[config.mk]
export PLATFORM = asap7
export DESIGN_NAME = usr_cmd_sequencer
export DESIGN_NICKNAME = d
export VERILOG_FILES = /design/src/rtl/usr_pkg.sv /design/src/rtl/usr_cmd_sequencer.sv
export SDC_FILE = /design/constraint.sdc
export NUM_CORES = 1
export LEC_CHECK = 0
export BUFFER_PORTS_ARGS = -buffer_cell BUFx3_ASAP7_75t_R
export CAP_MARGIN = 20
export CORE_ASPECT_RATIO = 1.25
export CORE_MARGIN = 0.75
export CORE_UTILIZATION = 47
export CORNER = BC
export DETAILED_ROUTE_END_ITERATION = 12
export PLACE_DENSITY = 0.83
export SYNTH_ARGS = -nofsm -noshare
export SYNTH_HDL_FRONTEND = slang
export SYNTH_SLANG_ARGS = --single-unit
export TNS_END_PERCENT = 100
[constraint.sdc]
# times in ps, capacitances in fF
create_clock -name clk -period 260 [get_ports clk]
set_clock_uncertainty 20 [all_clocks]
set_input_delay 52 -clock clk [delete_from_list [all_inputs] [get_ports clk]]
set_output_delay 52 -clock clk [all_outputs]
set_load 1 [all_outputs]
[src/rtl/usr_pkg.sv]
// Shared encodings for the universal-shift-register command sequencer:
// USR ctrl/op codes, sequencer FSM states and a small op classification helper.
package usr_pkg;

  localparam logic [1:0] USR_HOLD = 2'b00;
  localparam logic [1:0] USR_SHR  = 2'b01;
  localparam logic [1:0] USR_SHL  = 2'b10;
  localparam logic [1:0] USR_LOAD = 2'b11;

  typedef enum logic [1:0] {
    ST_IDLE   = 2'b00,
    ST_EXEC   = 2'b01,
    ST_SETTLE = 2'b10,
    ST_RESP   = 2'b11
  } seq_state_e;

  // Shift ops take their cycle count from the command; HOLD/LOAD always run one cycle.
  function automatic logic is_shift_op(input logic [1:0] op);
    return (op == USR_SHR) || (op == USR_SHL);
  endfunction

endpackage

[src/rtl/usr_cmd_sequencer.sv]
// Turns one {op, count, data} command into a timed USR ctrl sequence and returns
// the settled USR contents on a valid/ready response channel.
module usr_cmd_sequencer
  import usr_pkg::*;
#(
  parameter int WIDTH = 4,
  parameter int CNT_W = 3
) (
  input  logic             clk,
  input  logic             reset,
  input  logic             cmd_valid,
  output logic             cmd_ready,
  input  logic [1:0]       cmd_op,
  input  logic [CNT_W-1:0] cmd_count,
  input  logic [WIDTH-1:0] cmd_data,
  output logic [1:0]       usr_ctrl,
  output logic [WIDTH-1:0] usr_d,
  input  logic [WIDTH-1:0] usr_q,
  output logic             rsp_valid,
  input  logic             rsp_ready,
  output logic [WIDTH-1:0] rsp_data,
  output logic             busy
);

  localparam logic [CNT_W-1:0] CNT_ZERO = CNT_W'(0);
  localparam logic [CNT_W-1:0] CNT_ONE  = CNT_W'(1);

  seq_state_e       state_q, state_d;
  logic [CNT_W-1:0] cnt_q, cnt_d;
  logic [1:0]       ctrl_q, ctrl_d;
  logic [WIDTH-1:0] usr_d_q, usr_d_d;
  logic             rsp_valid_q, rsp_valid_d;
  logic [WIDTH-1:0] rsp_data_q, rsp_data_d;

  // Next-state and registered-output computation for the sequencer FSM.
  always_comb begin
    state_d     = state_q;
    cnt_d       = cnt_q;
    ctrl_d      = ctrl_q;
    usr_d_d     = usr_d_q;
    rsp_valid_d = rsp_valid_q;
    rsp_data_d  = rsp_data_q;

    case (state_q)
      ST_IDLE: begin
        if (cmd_valid) begin
          case (cmd_op)
            USR_LOAD: begin
              usr_d_d = cmd_data;
              ctrl_d  = USR_LOAD;
              cnt_d   = CNT_ONE;
              state_d = ST_EXEC;
            end
            USR_HOLD: begin
              ctrl_d  = USR_HOLD;
              cnt_d   = CNT_ONE;
              state_d = ST_EXEC;
            end
            USR_SHR, USR_SHL: begin
              // A zero-length shift skips EXEC entirely and only waits for SETTLE.
              if (cmd_count == CNT_ZERO) begin
                ctrl_d  = USR_HOLD;
                cnt_d   = CNT_ZERO;
                state_d = ST_SETTLE;
              end else begin
                ctrl_d  = cmd_op;
                cnt_d   = cmd_count;
                state_d = ST_EXEC;
              end
            end
            default: begin
              ctrl_d  = USR_HOLD;
              state_d = ST_IDLE;
            end
          endcase
        end else begin
          state_d = ST_IDLE;
        end
      end

      ST_EXEC: begin
        if (cnt_q <= CNT_ONE) begin
          ctrl_d  = USR_HOLD;
          cnt_d   = CNT_ZERO;
          state_d = ST_SETTLE;
        end else begin
          cnt_d   = cnt_q - CNT_ONE;
          state_d = ST_EXEC;
        end
      end

      // ctrl has been HOLD for a full cycle, so usr_q now carries the final value.
      ST_SETTLE: begin
        rsp_data_d  = usr_q;
        rsp_valid_d = 1'b1;
        state_d     = ST_RESP;
      end

      ST_RESP: begin
        if (rsp_ready) begin
          rsp_valid_d = 1'b0;
          state_d     = ST_IDLE;
        end else begin
          rsp_valid_d = 1'b1;
          state_d     = ST_RESP;
        end
      end

      default: begin
        ctrl_d      = USR_HOLD;
        cnt_d       = CNT_ZERO;
        rsp_valid_d = 1'b0;
        state_d     = ST_IDLE;
      end
    endcase
  end

  // State and output registers; reset discards any in-flight command.
  always_ff @(posedge clk or negedge reset) begin
    if (!reset) begin
      state_q     <= ST_IDLE;
      cnt_q       <= CNT_ZERO;
      ctrl_q      <= USR_HOLD;
      usr_d_q     <= {WIDTH{1'b0}};
      rsp_valid_q <= 1'b0;
      rsp_data_q  <= {WIDTH{1'b0}};
    end else begin
      state_q     <= state_d;
      cnt_q       <= cnt_d;
      ctrl_q      <= ctrl_d;
      usr_d_q     <= usr_d_d;
      rsp_valid_q <= rsp_valid_d;
      rsp_data_q  <= rsp_data_d;
    end
  end

  assign cmd_ready = (state_q == ST_IDLE);
  assign busy      = (state_q != ST_IDLE);
  assign usr_ctrl  = ctrl_q;
  assign usr_d     = usr_d_q;
  assign rsp_valid = rsp_valid_q;
  assign rsp_data  = rsp_data_q;

endmodule

After elaboration in Yosys (flattened, before gate mapping)
Cells that the tools add are included.

Bits in registers: 16. Input port bits: 17.

Add/subtract/negate cells: 1. $lt $le $gt $ge: 1. Eq/ne operators: 8. Multiplexer cells: 18. Reduce and logical (&&, ||, !) cells: 11.

Operators with widths (count): two-way mux 2 bit (7); case mux 3 bit (2 select lines) (2); two-way mux 3 bit (3); == test 2 bit (second input constant) (4); case mux 2 bit (2 select lines) (2); case mux 2 bit (4 select lines) (1); case mux 2 bit (3 select lines) (1); AND reduction 3 bit (2); nonzero test 2 bit (3); == test 2 x 1 -> 1 bit (second input constant) (2); logical NOT 2 bit (2); != test 2 bit (second input constant) (2); OR reduction 2 bit (2); <= comparator 3 x 1 -> 1 bit (second input constant) (1); logical NOT 3 bit (1); subtractor 3 x 1 -> 3 bit (second input constant) (1); case mux 1 bit (2 select lines) (1); AND reduction 2 bit (1); two-way mux 1 bit (1).

Logic depth before layout (Yosys ltp)
Gate-level depths: netlist (run 1).

Depth after elaboration: 5. Mapped depth: 6. Gate-level depth less buffers: 4.

Least setup slack after synthesis (run 1)
Ideal clock, no wire load.

Path type: register to register. Start point: reg state_q[1]. End point: reg usr_d_q[2] (netlist: usr_d[2]). Library setup time: 14.6 ps. Arrival time: 131.4 ps. Path slack: 93.9 ps. Stages on the path, launching flop included: 7. Buffers on the path: 2. Clock period less this slack: 166.1 ps. Cells stage by stage: DFFASRHQNx1 -> BUFx6f -> AND3x4 -> AND3x1 -> BUFx6f -> NAND2x1 -> OA21x2.

Cells in the longest elaborated chain, start to end: 2.

RTL lines: start: declaration (RTL line usr_cmd_sequencer.sv:28) `seq_state_e state_q, state_d;`; start signal: assignment (RTL line usr_cmd_sequencer.sv:128) `state_q <= state_d;`; logical NOT 2 bit (RTL line usr_cmd_sequencer.sv:44) `case (state_q)`; AND reduction 3 bit (no line); end signal: assignment (RTL line usr_cmd_sequencer.sv:124) `usr_d_q <= {WIDTH{1'b0}};`; end signal: assignment (RTL line usr_cmd_sequencer.sv:131) `usr_d_q <= usr_d_d;`; end: declaration (RTL line usr_cmd_sequencer.sv:31) `logic [WIDTH-1:0] usr_d_q, usr_d_d;`.

No other way between the ends. A chain may end at the register's enable or synchronous reset.

Worst setup path after layout (run 1)
Start point: reg state_q[0]. End point: out cmd_ready.

Cells in the longest elaborated chain, start to end: 1.

RTL lines: logical NOT 2 bit (RTL line usr_cmd_sequencer.sv:137) `assign cmd_ready = (state_q == ST_IDLE);`; end: declaration (RTL line usr_cmd_sequencer.sv:12) `output logic cmd_ready,`.

No other way between the ends.

==> metrics.md, run 1 <==
| Metric | Value |
|---|---|
| Routed Antenna Nets | 0 |
| Die X-Extent | between 6 and 7 um |
| Worst setup margin | 46.4 ps |
| Pre-antenna DRT Iters | 2 |
| Routed WL | between 200 and 250 um |
| Kind of critical path | reg -> out |
| Maximum fanout along the worst path | 9 |
| Post-cts resize count | 0 |
| Fill count | 131 |
| RSZ-0062 raised after global routing | no |
| Net Sw Frac | ~37% |
| # diodes | 0 |
| Setup-failing EPs final | 0 |
| Starting Density | between 40 and 50% |
| CTS Buffer Depth | 2 |
| Total Routing Usage GR | between 6 and 7% |
| Min-delay worst type | in -> async |
| Arr. time, crit path | roughly 140 ps |
| Buffers on Ports | 29 |
| Sequential area share after synthesis | around 49% |
| Most frequent cells after synthesis | 21 x INVx1, 16 x DFFASRHQNx1, 8 x AO21x1, 8 x NOR2x1, 5 x AND3x1 |
| Tot Pwr | roughly 500 uW |
| Reg2Reg Launch Point | state_q[1] |
| TritonCTS buffer count | 3 |
| Psw | ~180 uW |
| Distinct cells, synth | 21 |
| Max transition margin | between 80% and 90% |
| CTS clk-pin slew, worst paths | 19 ps |
| Combinational share of power | a little over 50% |
| Mapped Area | ~12 um2 |
| Pre-CTS WS | between 60 and 70 ps |
| Synth Warn # | 1 |
| Lkg Pwr | about 0.008 uW |
| Height of the die | just over 7 um |
| FF-to-FF path depth | 4 |
| Number of global-route vias before repair | roughly 930 |
| Async S/R FF share, synth | between 90% and 100% |
| Root buffer cell | BUFx2 |
| Post-route minimum period | 214 ps |
| Global-route wire length before repair | between 300 and 400 um |
| CTS tree | built |
| Synth area leaders | DFFASRHQNx1 49%, INVx1 7.4%, AO21x1 5.6% |
| Setup TNS | 0 ps |
| GPL Wtd Cong | ~0.48 |
| Die ar. | 44.4 um2 |
| I/O pins | 30 |
| Vias per cell | approximately 5.2 |
| Post-route DRC | 0 |
| CP Capture Type | primary output |
| Pwr Density | 29700 mW/mm2 |
| Final nets | roughly 160 |
| Startpoint Class | flip-flop |
| Status | complete, no violations |
| Clock sink count | 16 |
| Prevailing post-synth register cell | DFFASRHQNx1 |
| Yosys top cell area share | between 40% and 50% |
| Largest area contributor in the netlist | DFFASRHQNx1 |
| Max-slew violation count | 0 |
| Finished Layout Cells | roughly 180 |
| FP Rows | 21 |
| Worst setup startpoint | state_q[0] |
| Layout area overhead | 34.2% |
| Later-pin clock latency in the skew report | roughly 31 ps |
| FMAX | ~4700 MHz |
| Peak VDD IR | around 11 mV |
| R2R Setup Slk | between 60 and 70 ps |
| Hold Violations, Final | 0 |
| Share of cells above drive strength 1 | ~35% |
| Final Cell Area | between 15 and 20 um2 |
| Max Cap Viol | 0 |
| Internal Power | between 300 and 400 uW |
| Count leader, synth | INVx1 |
| HPWL after DPL | around 190 um |
| Inst Count DP | 174 |
| Cell Area, Placed | roughly 16 um2 |
| Multi-input logic area | between 5 and 6 um2 |
| Initial DRC Count | 7 |
| Register share of total power | 40.1% |
| Measured slew at the worst slew-check pin | 62.5 ps |
| Reg area | roughly 6.1 um2 |
| Fin crit share | about 82% |
| Vias | slightly above 900 |
| Core Area | ~26 um2 |
| CP required | roughly 190 ps |
| Wirelength per Cell | between 1 and 1.5 um |
| Register bit total from synthesis | 16 |
| CP endpoint | cmd_ready |
| Post-Syn Instances | 91 |
| Pin count of the biggest net entering global routing | 17 |
| Total grt overflow | 0 |
| Mean Syn Cell Area | ~0.14 um2 |
| Clock power share | under 10% |
| R2r endpoint | usr_d[2] |
| H-tree depth | 1 |
[worst max-delay path, stage by stage (launching register included)]
cell and delay (ps):
DFFASRHQNx1 66, NAND2x1 22, INVx1 8, BUFx3 13
[cells in the final DEF, fill, tap and decap left out]
cell         instances
INVx1               21
AOI21x1              3
OA211x2              2
OA21x2               4
AO22x1               1
OAI21x1              1
AO32x1               2
OR3x1                4
BUFx2                4
AO21x2               3
NAND2x1              2
TIEHIx1             16
BUFx3               29
AND2x2               3
OR4x1                1
AND3x4               1
NOR3x1               1
NOR2x1               8
DFFASRHQNx1         16
AND3x1               5
XOR2x2               1
AO21x1               8
[cell type report]
class	instances	area share [%]
well taps	42	7.30
tie cells	16	4.17
multi-input cells	50	30.0
clock buffers	3	1.30
inverters	21	5.48
repair buffers	30	15.6
flip-flops and latches	16	36.2
[per-layer routing]
layer	global-route usage [%]	share of wire (%)	vias up	wire [um]
M1	-	-	366	-
M2	12.9	32	478	74
M3	14.5	51	55	118
M4	2.41	10	18	24
M5	3.86	5.2	0	12
M6	0	0	0	0
M7	0	0	-	0
[worst min-delay path by stage]
stage | from | endpoint | slack, ps | cells after the start
after global routing | usr_q[3] | rsp_data[3] | 9 | 2
after floorplan | reset | cnt_q[0] | 15 | 0
final | reset | usr_d[2] | 10 | 2
after detailed placement | cnt_q[2] | cnt_q[2] | 28 | 2
after global placement | cnt_q[0] | cnt_q[0] | 27 | 1
after CTS | reset | usr_d[2] | 10 | 2
[power by group through the flow]
stage,clock (uW),combinational (uW),sequential (uW)
after floorplan,0,207,183
after global placement,0,252,201
after detailed placement,0,255,202
after CTS,43.9,256,200
after global routing,45.9,268,203
final,42.9,255,199
[flip-flops by register name (all words and copies together) (netlist names)]
signal / cells
usr_d: 4
cnt_q: 3
usr_ctrl: 2
state_q: 2
rsp_data: 4
rsp_valid: 1
[metrics by stage]
stage	hold WS, ps	utilization [%]
6_report	9.69	64.4
5_1_grt	9.30	64.4
4_1_cts	9.95	64.4
3_5_place_dp	27.5	63.3
3_3_place_gp	27.1	63.3
2_1_floorplan	15.1	-
[kinds of logic (layout without fill, tap and decap cells)]
kind of cell    count (synthesis)  count (layout)  share of synthesized area, %
buf+inv                        24              54                          10.9
flops                          16              16                          48.5
xor+xnor                        1               1                          1.28
other cells                     1              16                         0.350
simple gates                   25              25                          19.1
compound gates                 24              24                          19.8
[what timing repair did]
item                                   4_1_cts  5_1_grt
hold buffers                                 1        0
endpoints found under the hold margin       16        0
setup buffers                                0        0
(Power assumes the default switching activity.)
==> inputs of run 2 (changes only) <==
==> constraint.sdc (replaced) <==
# times in ps, capacitances in fF
create_clock -name clk -period 220 [get_ports clk]
set_clock_uncertainty 20 [all_clocks]
set_input_delay 44 -clock clk [delete_from_list [all_inputs] [get_ports clk]]
set_output_delay 44 -clock clk [all_outputs]
set_load 1 [all_outputs]
==> run 2 against run 1 <==
Against the previous run:
- non-clock buffer count increased by 3
- clock-buffer cell count increased by 1
- worst setup slack worse by 29 ps
- register-to-register slack worse by 18 ps
- sequential power increased by 11%
- cell area rose by 2.5%
- critical path type unchanged
- critical endpoint unchanged
==> metrics.md, run 2 (synthesis gave the netlist of run 1 again) <==
| Metric | Value |
|---|---|
| CTS tree | built |
| Crit path top cell by count | BUFx3 |
| Initial DRC Count | 7 |
| Max-slew violation count | 0 |
| Vias | 940 |
| I/O pins | 30 |
| Core Area | roughly 26 um2 |
| CP required | about 160 ps |
| Cts hold-fix bufs | 1 |
| CTS Buffer Depth | 2 |
| Arr. time, crit path | approximately 140 ps |
| Routed Antenna Nets | 0 |
| FP Rows | 21 |
| Pwr Density | between 30000 and 40000 mW/mm2 |
| Kind of critical path | reg -> out |
| Starting Density | about 48% |
| Root buffer cell | BUFx2 |
| Lkg Pwr | ~0.008 uW |
| Startpoint Class | flip-flop |
| Clock power share | between 10% and 20% |
| Measured slew at the worst slew-check pin | 51.6 ps |
| Share of cells above drive strength 1 | between 30% and 40% |
| Buffers on Ports | 29 |
| CP max stage delay | about 48 ps |
| Crit path max-delay family | flip-flops |
| Hold slack | about 1.6 ps |
| # diodes | 0 |
| Slowest CP cell | DFFASRHQNx1 |
| CP Capture Type | primary output |
| Post-route minimum period | a little over 200 ps |
| Total grt overflow | 0 |
| Post-CTS Setup Inserts | 0 |
| RSZ-0062 raised after global routing | no |
| Internal Power | between 300 and 400 uW |
| Pre-antenna DRT Iters | 2 |
| Max Cap Viol | 0 |
| Status | complete, no violations |
| Height of the die | a little over 7 um |
| Worst path cell trace | BUFx3 -> NAND2x1 -> INVx1 -> BUFx3 |
| Clock sink count | 16 |
| Number of global-route vias before repair | 957 |
| Setup-failing EPs final | 0 |
| Total Routing Usage GR | 7.14% |
| M3 WL post-DR | about 110 um |
| Register share of total power | between 30% and 40% |
| M2 WL | a little under 80 um |
| Final nets | 158 |
| Commonest non-fill, non-tap cell in the layout | BUFx3 |
| Vias per cell | 5.16 |
| Routed WL | between 200 and 250 um |
| Hold Violations, Final | 0 |
| CTS clk-pin slew, worst paths | around 21 ps |
| Post-route DRC | 0 |
| Die X-Extent | 6.11 um |
| Combinational share of power | between 50% and 60% |
| Post-cts resize count | 0 |
| CP Buf/Inv Count | 3 |
| Pin count of the biggest net entering global routing | 17 |
| Psw | approximately 220 uW |
| Commonest non-fill, non-tap cells in the layout | 31 x BUFx3, 21 x INVx1, 16 x DFFASRHQNx1, 16 x TIEHIx1 |
| Setup TNS | 0 ps |
| Min-delay worst type | in -> reg |
| Wirelength per Cell | between 1 and 1.5 um |
| WL M4 | roughly 22 um |
| Net Sw Frac | roughly 36% |
| Peak VDD IR | around 15 mV |
| Fin crit share | 92.1% |
| HPWL after DPL | roughly 180 um |
| Later-pin clock latency in the skew report | between 30 and 40 ps |
| TritonCTS buffer count | 3 |
| Global-route wire length before repair | 393 um |
| Die ar. | approximately 44 um2 |
| FMAX | around 4900 MHz |
| Maximum fanout along the worst path | 8 |
| Max transition margin | 83.9% |
| GPL Wtd Cong | 0.477 |
| H-tree depth | 1 |
| Tot Pwr | slightly above 600 uW |
| Layout area overhead | 37.6% |
-- run 2: cell count changes in the layout (fill, tap and decap cells not counted) --
cell,before,now
BUFx3,29,31
BUFx8,0,1
BUFx2,4,5
-- run 2: final timing paths --
kind | from | cells past startpoint | to | slack [ps]
setup reg to reg | state_q[1] | 4 | usr_d[2] | 44
min in group asynchronous | reset | 3 | usr_ctrl[1] | 12
max in group asynchronous | reset | 3 | state_q[1] | 156
hold reg to reg | cnt_q[0] | 1 | cnt_q[0] | 28
setup / recovery | state_q[0] | 4 | cmd_ready | 17
hold / removal | usr_q[1] | 2 | rsp_data[1] | 2
-- run 2: power groups by stage --
stage | Sequential (uW) | Clock [uW] | Combinational (uW)
floorplan | 217 | 0 | 245
global placement | 224 | 0 | 321
detailed placement | 225 | 0 | 326
CTS | 221 | 75.2 | 327
global route | 225 | 77.8 | 345
finish | 221 | 74.0 | 325
-- run 2: layout make-up --
cell class | count | area (um2)
tap | 42 | 1.22
sequential | 16 | 6.07
fill | 156 | 8.84
multi-input combinational | 50 | 5.03
timing repair buffer | 33 | 2.86
tie | 16 | 0.700
clock buffer | 4 | 0.394
inverter | 21 | 0.919
-- run 2: through the flow --
step	cells	setup slack, ps	utilization [%]	cell area [um2]
after global placement	176	45.8	64.0	16.7
after floorplan	106	53.9	-	13.2
after detailed placement	176	43.5	64.0	16.7
final	182	17.3	66.1	17.2
after global routing	182	10.9	66.1	17.2
after CTS	181	16.8	65.8	17.1
-- run 2: layer usage --
layer | part of all wire (%) | global-route usage, %
M6 | 0 | 0
M3 | 49 | 14.3
M4 | 9.6 | 2.01
M2 | 34 | 14.2
M7 | 0 | 0
M5 | 7.0 | 4.77
==> inputs of run 3 (changes only) <==
==> constraint.sdc (replaced) <==
# times in ps, capacitances in fF
create_clock -name clk -period 220 [get_ports clk]
set_clock_uncertainty 20 [all_clocks]
set_input_delay 22 -clock clk [delete_from_list [all_inputs] [get_ports clk]]
set_output_delay 22 -clock clk [all_outputs]
set_load 1 [all_outputs]
==> run 3 against run 2 <==
Against the previous run:
- global-route usage up 0.47 points
- utilization up 5.2 points
- non-clock buffer count up 21
- largest cell class unchanged
- largest power group unchanged
==> metrics.md, run 3 (synthesis gave the netlist of run 1 again) <==
| Metric | Value |
|---|---|
| Clock sink count | 16 |
| Crit path top cell by count | BUFx3 |
| Die X-Extent | ~6.1 um |
| Startpoint Class | flip-flop |
| CTS tree | built |
| Multi-input logic area | slightly above 5 um2 |
| Clock power share | under 10% |
| Layout area overhead | 48.4% |
| Wirelength per Cell | between 1 and 1.5 um |
| H-tree depth | 1 |
| CTS clk-pin slew, worst paths | slightly below 20 ps |
| Max Cap Viol | 0 |
| Psw | between 200 and 250 uW |
| Pin count of the biggest net entering global routing | 17 |
| HPWL after DPL | between 150 and 200 um |
| Min-delay worst type | in -> reg |
| Pwr Density | 32700 mW/mm2 |
| Hold slack | between 0.8 and 0.9 ps |
| CP max stage delay | around 48 ps |
| Initial DRC Count | 37 |
| Worst setup margin | roughly 39 ps |
| Register share of total power | between 30% and 40% |
| Final Cell Area | between 15 and 20 um2 |
| Starting Density | 48.0% |
| Measured slew at the worst slew-check pin | approximately 52 ps |
| Max-slew violation count | 0 |
| Number of global-route vias before repair | around 1100 |
| Post-CTS Setup Inserts | 0 |
| Pre-CTS WS | ~52 ps |
| Slowest CP cell | DFFASRHQNx1 |
| FMAX | about 5500 MHz |
| M3 WL post-DR | approximately 130 um |
| Fill count | 150 |
| Hold Violations, Final | 0 |
| CP required | 178 ps |
| Status | complete, no violations |
| CTS Buffer Depth | 2 |
| Total Routing Usage GR | between 7 and 8% |
| Reg area | 6.07 um2 |
| Net Sw Frac | between 30 and 40% |
| FP Rows | 21 |
| Vias per cell | slightly above 5 |
| Height of the die | ~7.3 um |
| Vias | approximately 1000 |
| M2 WL | just under 80 um |
| Commonest non-fill, non-tap cell in the layout | BUFx3 |
| Maximum fanout along the worst path | 8 |
| Later-pin clock latency in the skew report | between 30 and 40 ps |
| Post-cts resize count | 0 |
| Cts hold-fix bufs | 23 |
| Internal Power | 384 uW |
| Routed WL | about 250 um |
| Setup-failing EPs final | 0 |
| Final nets | 179 |
| Share of cells above drive strength 1 | between 40% and 50% |
| WL M4 | 22 um |
| RSZ-0062 raised after global routing | no |
| Global-route wire length before repair | approximately 420 um |
| Worst path cell trace | BUFx3 -> NAND2x1 -> INVx1 -> BUFx3 |
| # diodes | 0 |
| Cell Area, Placed | ~17 um2 |
| Lkg Pwr | between 0.008 and 0.009 uW |
| Total grt overflow | 0 |
| Max transition margin | 83.7% |
| CP Capture Type | primary output |
| Combinational share of power | between 50% and 60% |
| Fin crit share | 82.4% |
| Routed Antenna Nets | 0 |
| Die ar. | roughly 44 um2 |
| Arr. time, crit path | 139 ps |
| Kind of critical path | reg -> out |
| Setup TNS | 0 ps |
| Peak VDD IR | ~12 mV |
| Root buffer cell | BUFx2 |
| Core Area | between 20 and 30 um2 |
| GPL Wtd Cong | ~0.47 |
| Post-route minimum period | 181 ps |
| Buffers on Ports | 29 |
| TritonCTS buffer count | 3 |
| Pre-antenna DRT Iters | 2 |
| I/O pins | 30 |
| Post-route DRC | 0 |
| Commonest non-fill, non-tap cells in the layout | 31 x BUFx3, 26 x BUFx2, 21 x INVx1, 16 x DFFASRHQNx1, 16 x TIEHIx1 |
-- run 3: cell count changes in the layout (fill, tap and decap cells not counted), sizes merged --
cell,before,now
BUF,37,57
-- run 3: power groups by stage --
stage	Sequential [uW]	Clock (uW)	Combinational (uW)
5_1_grt	223	54.8	354
6_report	220	50.6	337
2_1_floorplan	217	0	245
4_1_cts	219	51.1	338
3_3_place_gp	221	0	323
3_5_place_dp	222	0	328
-- run 3: final timing paths --
kind | from | endpoint | cells after the start | slack, ps
min in group asynchronous | reset | usr_d[2] | 4 | 8
hold reg to reg | cnt_q[2] | cnt_q[2] | 2 | 27
max in group asynchronous | reset | cnt_q[2] | 4 | 160
setup reg to reg | state_q[1] | cnt_q[1] | 5 | 51
hold / removal | cmd_data[2] | usr_d[2] | 5 | 0.9
setup / recovery | state_q[0] | cmd_ready | 4 | 39
-- run 3: area by class of cell --
cell class	instances	share of cell area, %
sequential	16	32.7
timing repair buffer	54	23.7
clock buffer	3	1.18
tie	16	3.77
inverter	21	4.95
multi-input combinational	50	27.1
tap	42	6.60
-- run 3: worst max-delay path, delay by kind of cell, from the launching register on --
kind / cells / cell delay [ps]
buffers and inverters: 3 / 44
AND/OR/NAND/NOR: 1 / 14
flip-flops: 1 / 48
-- run 3: metrics by stage --
step,cells,util (%),power (uW)
2_1_floorplan,106,-,462
3_3_place_gp,176,64.0,544
3_5_place_dp,176,64.0,550
4_1_cts,202,71.3,608
5_1_grt,202,71.3,632
6_report,202,71.3,607
-- run 3: per-layer routing --
metal / track usage [%] / vias up / part of all wire (%)
M1: - / 414 / -
M2: 14.5 / 528 / 32
M3: 17.3 / 66 / 54
M4: 1.20 / 16 / 8.9
M5: 3.96 / 0 / 5.3
M6: 0 / 0 / 0
M7: 0 / - / 0
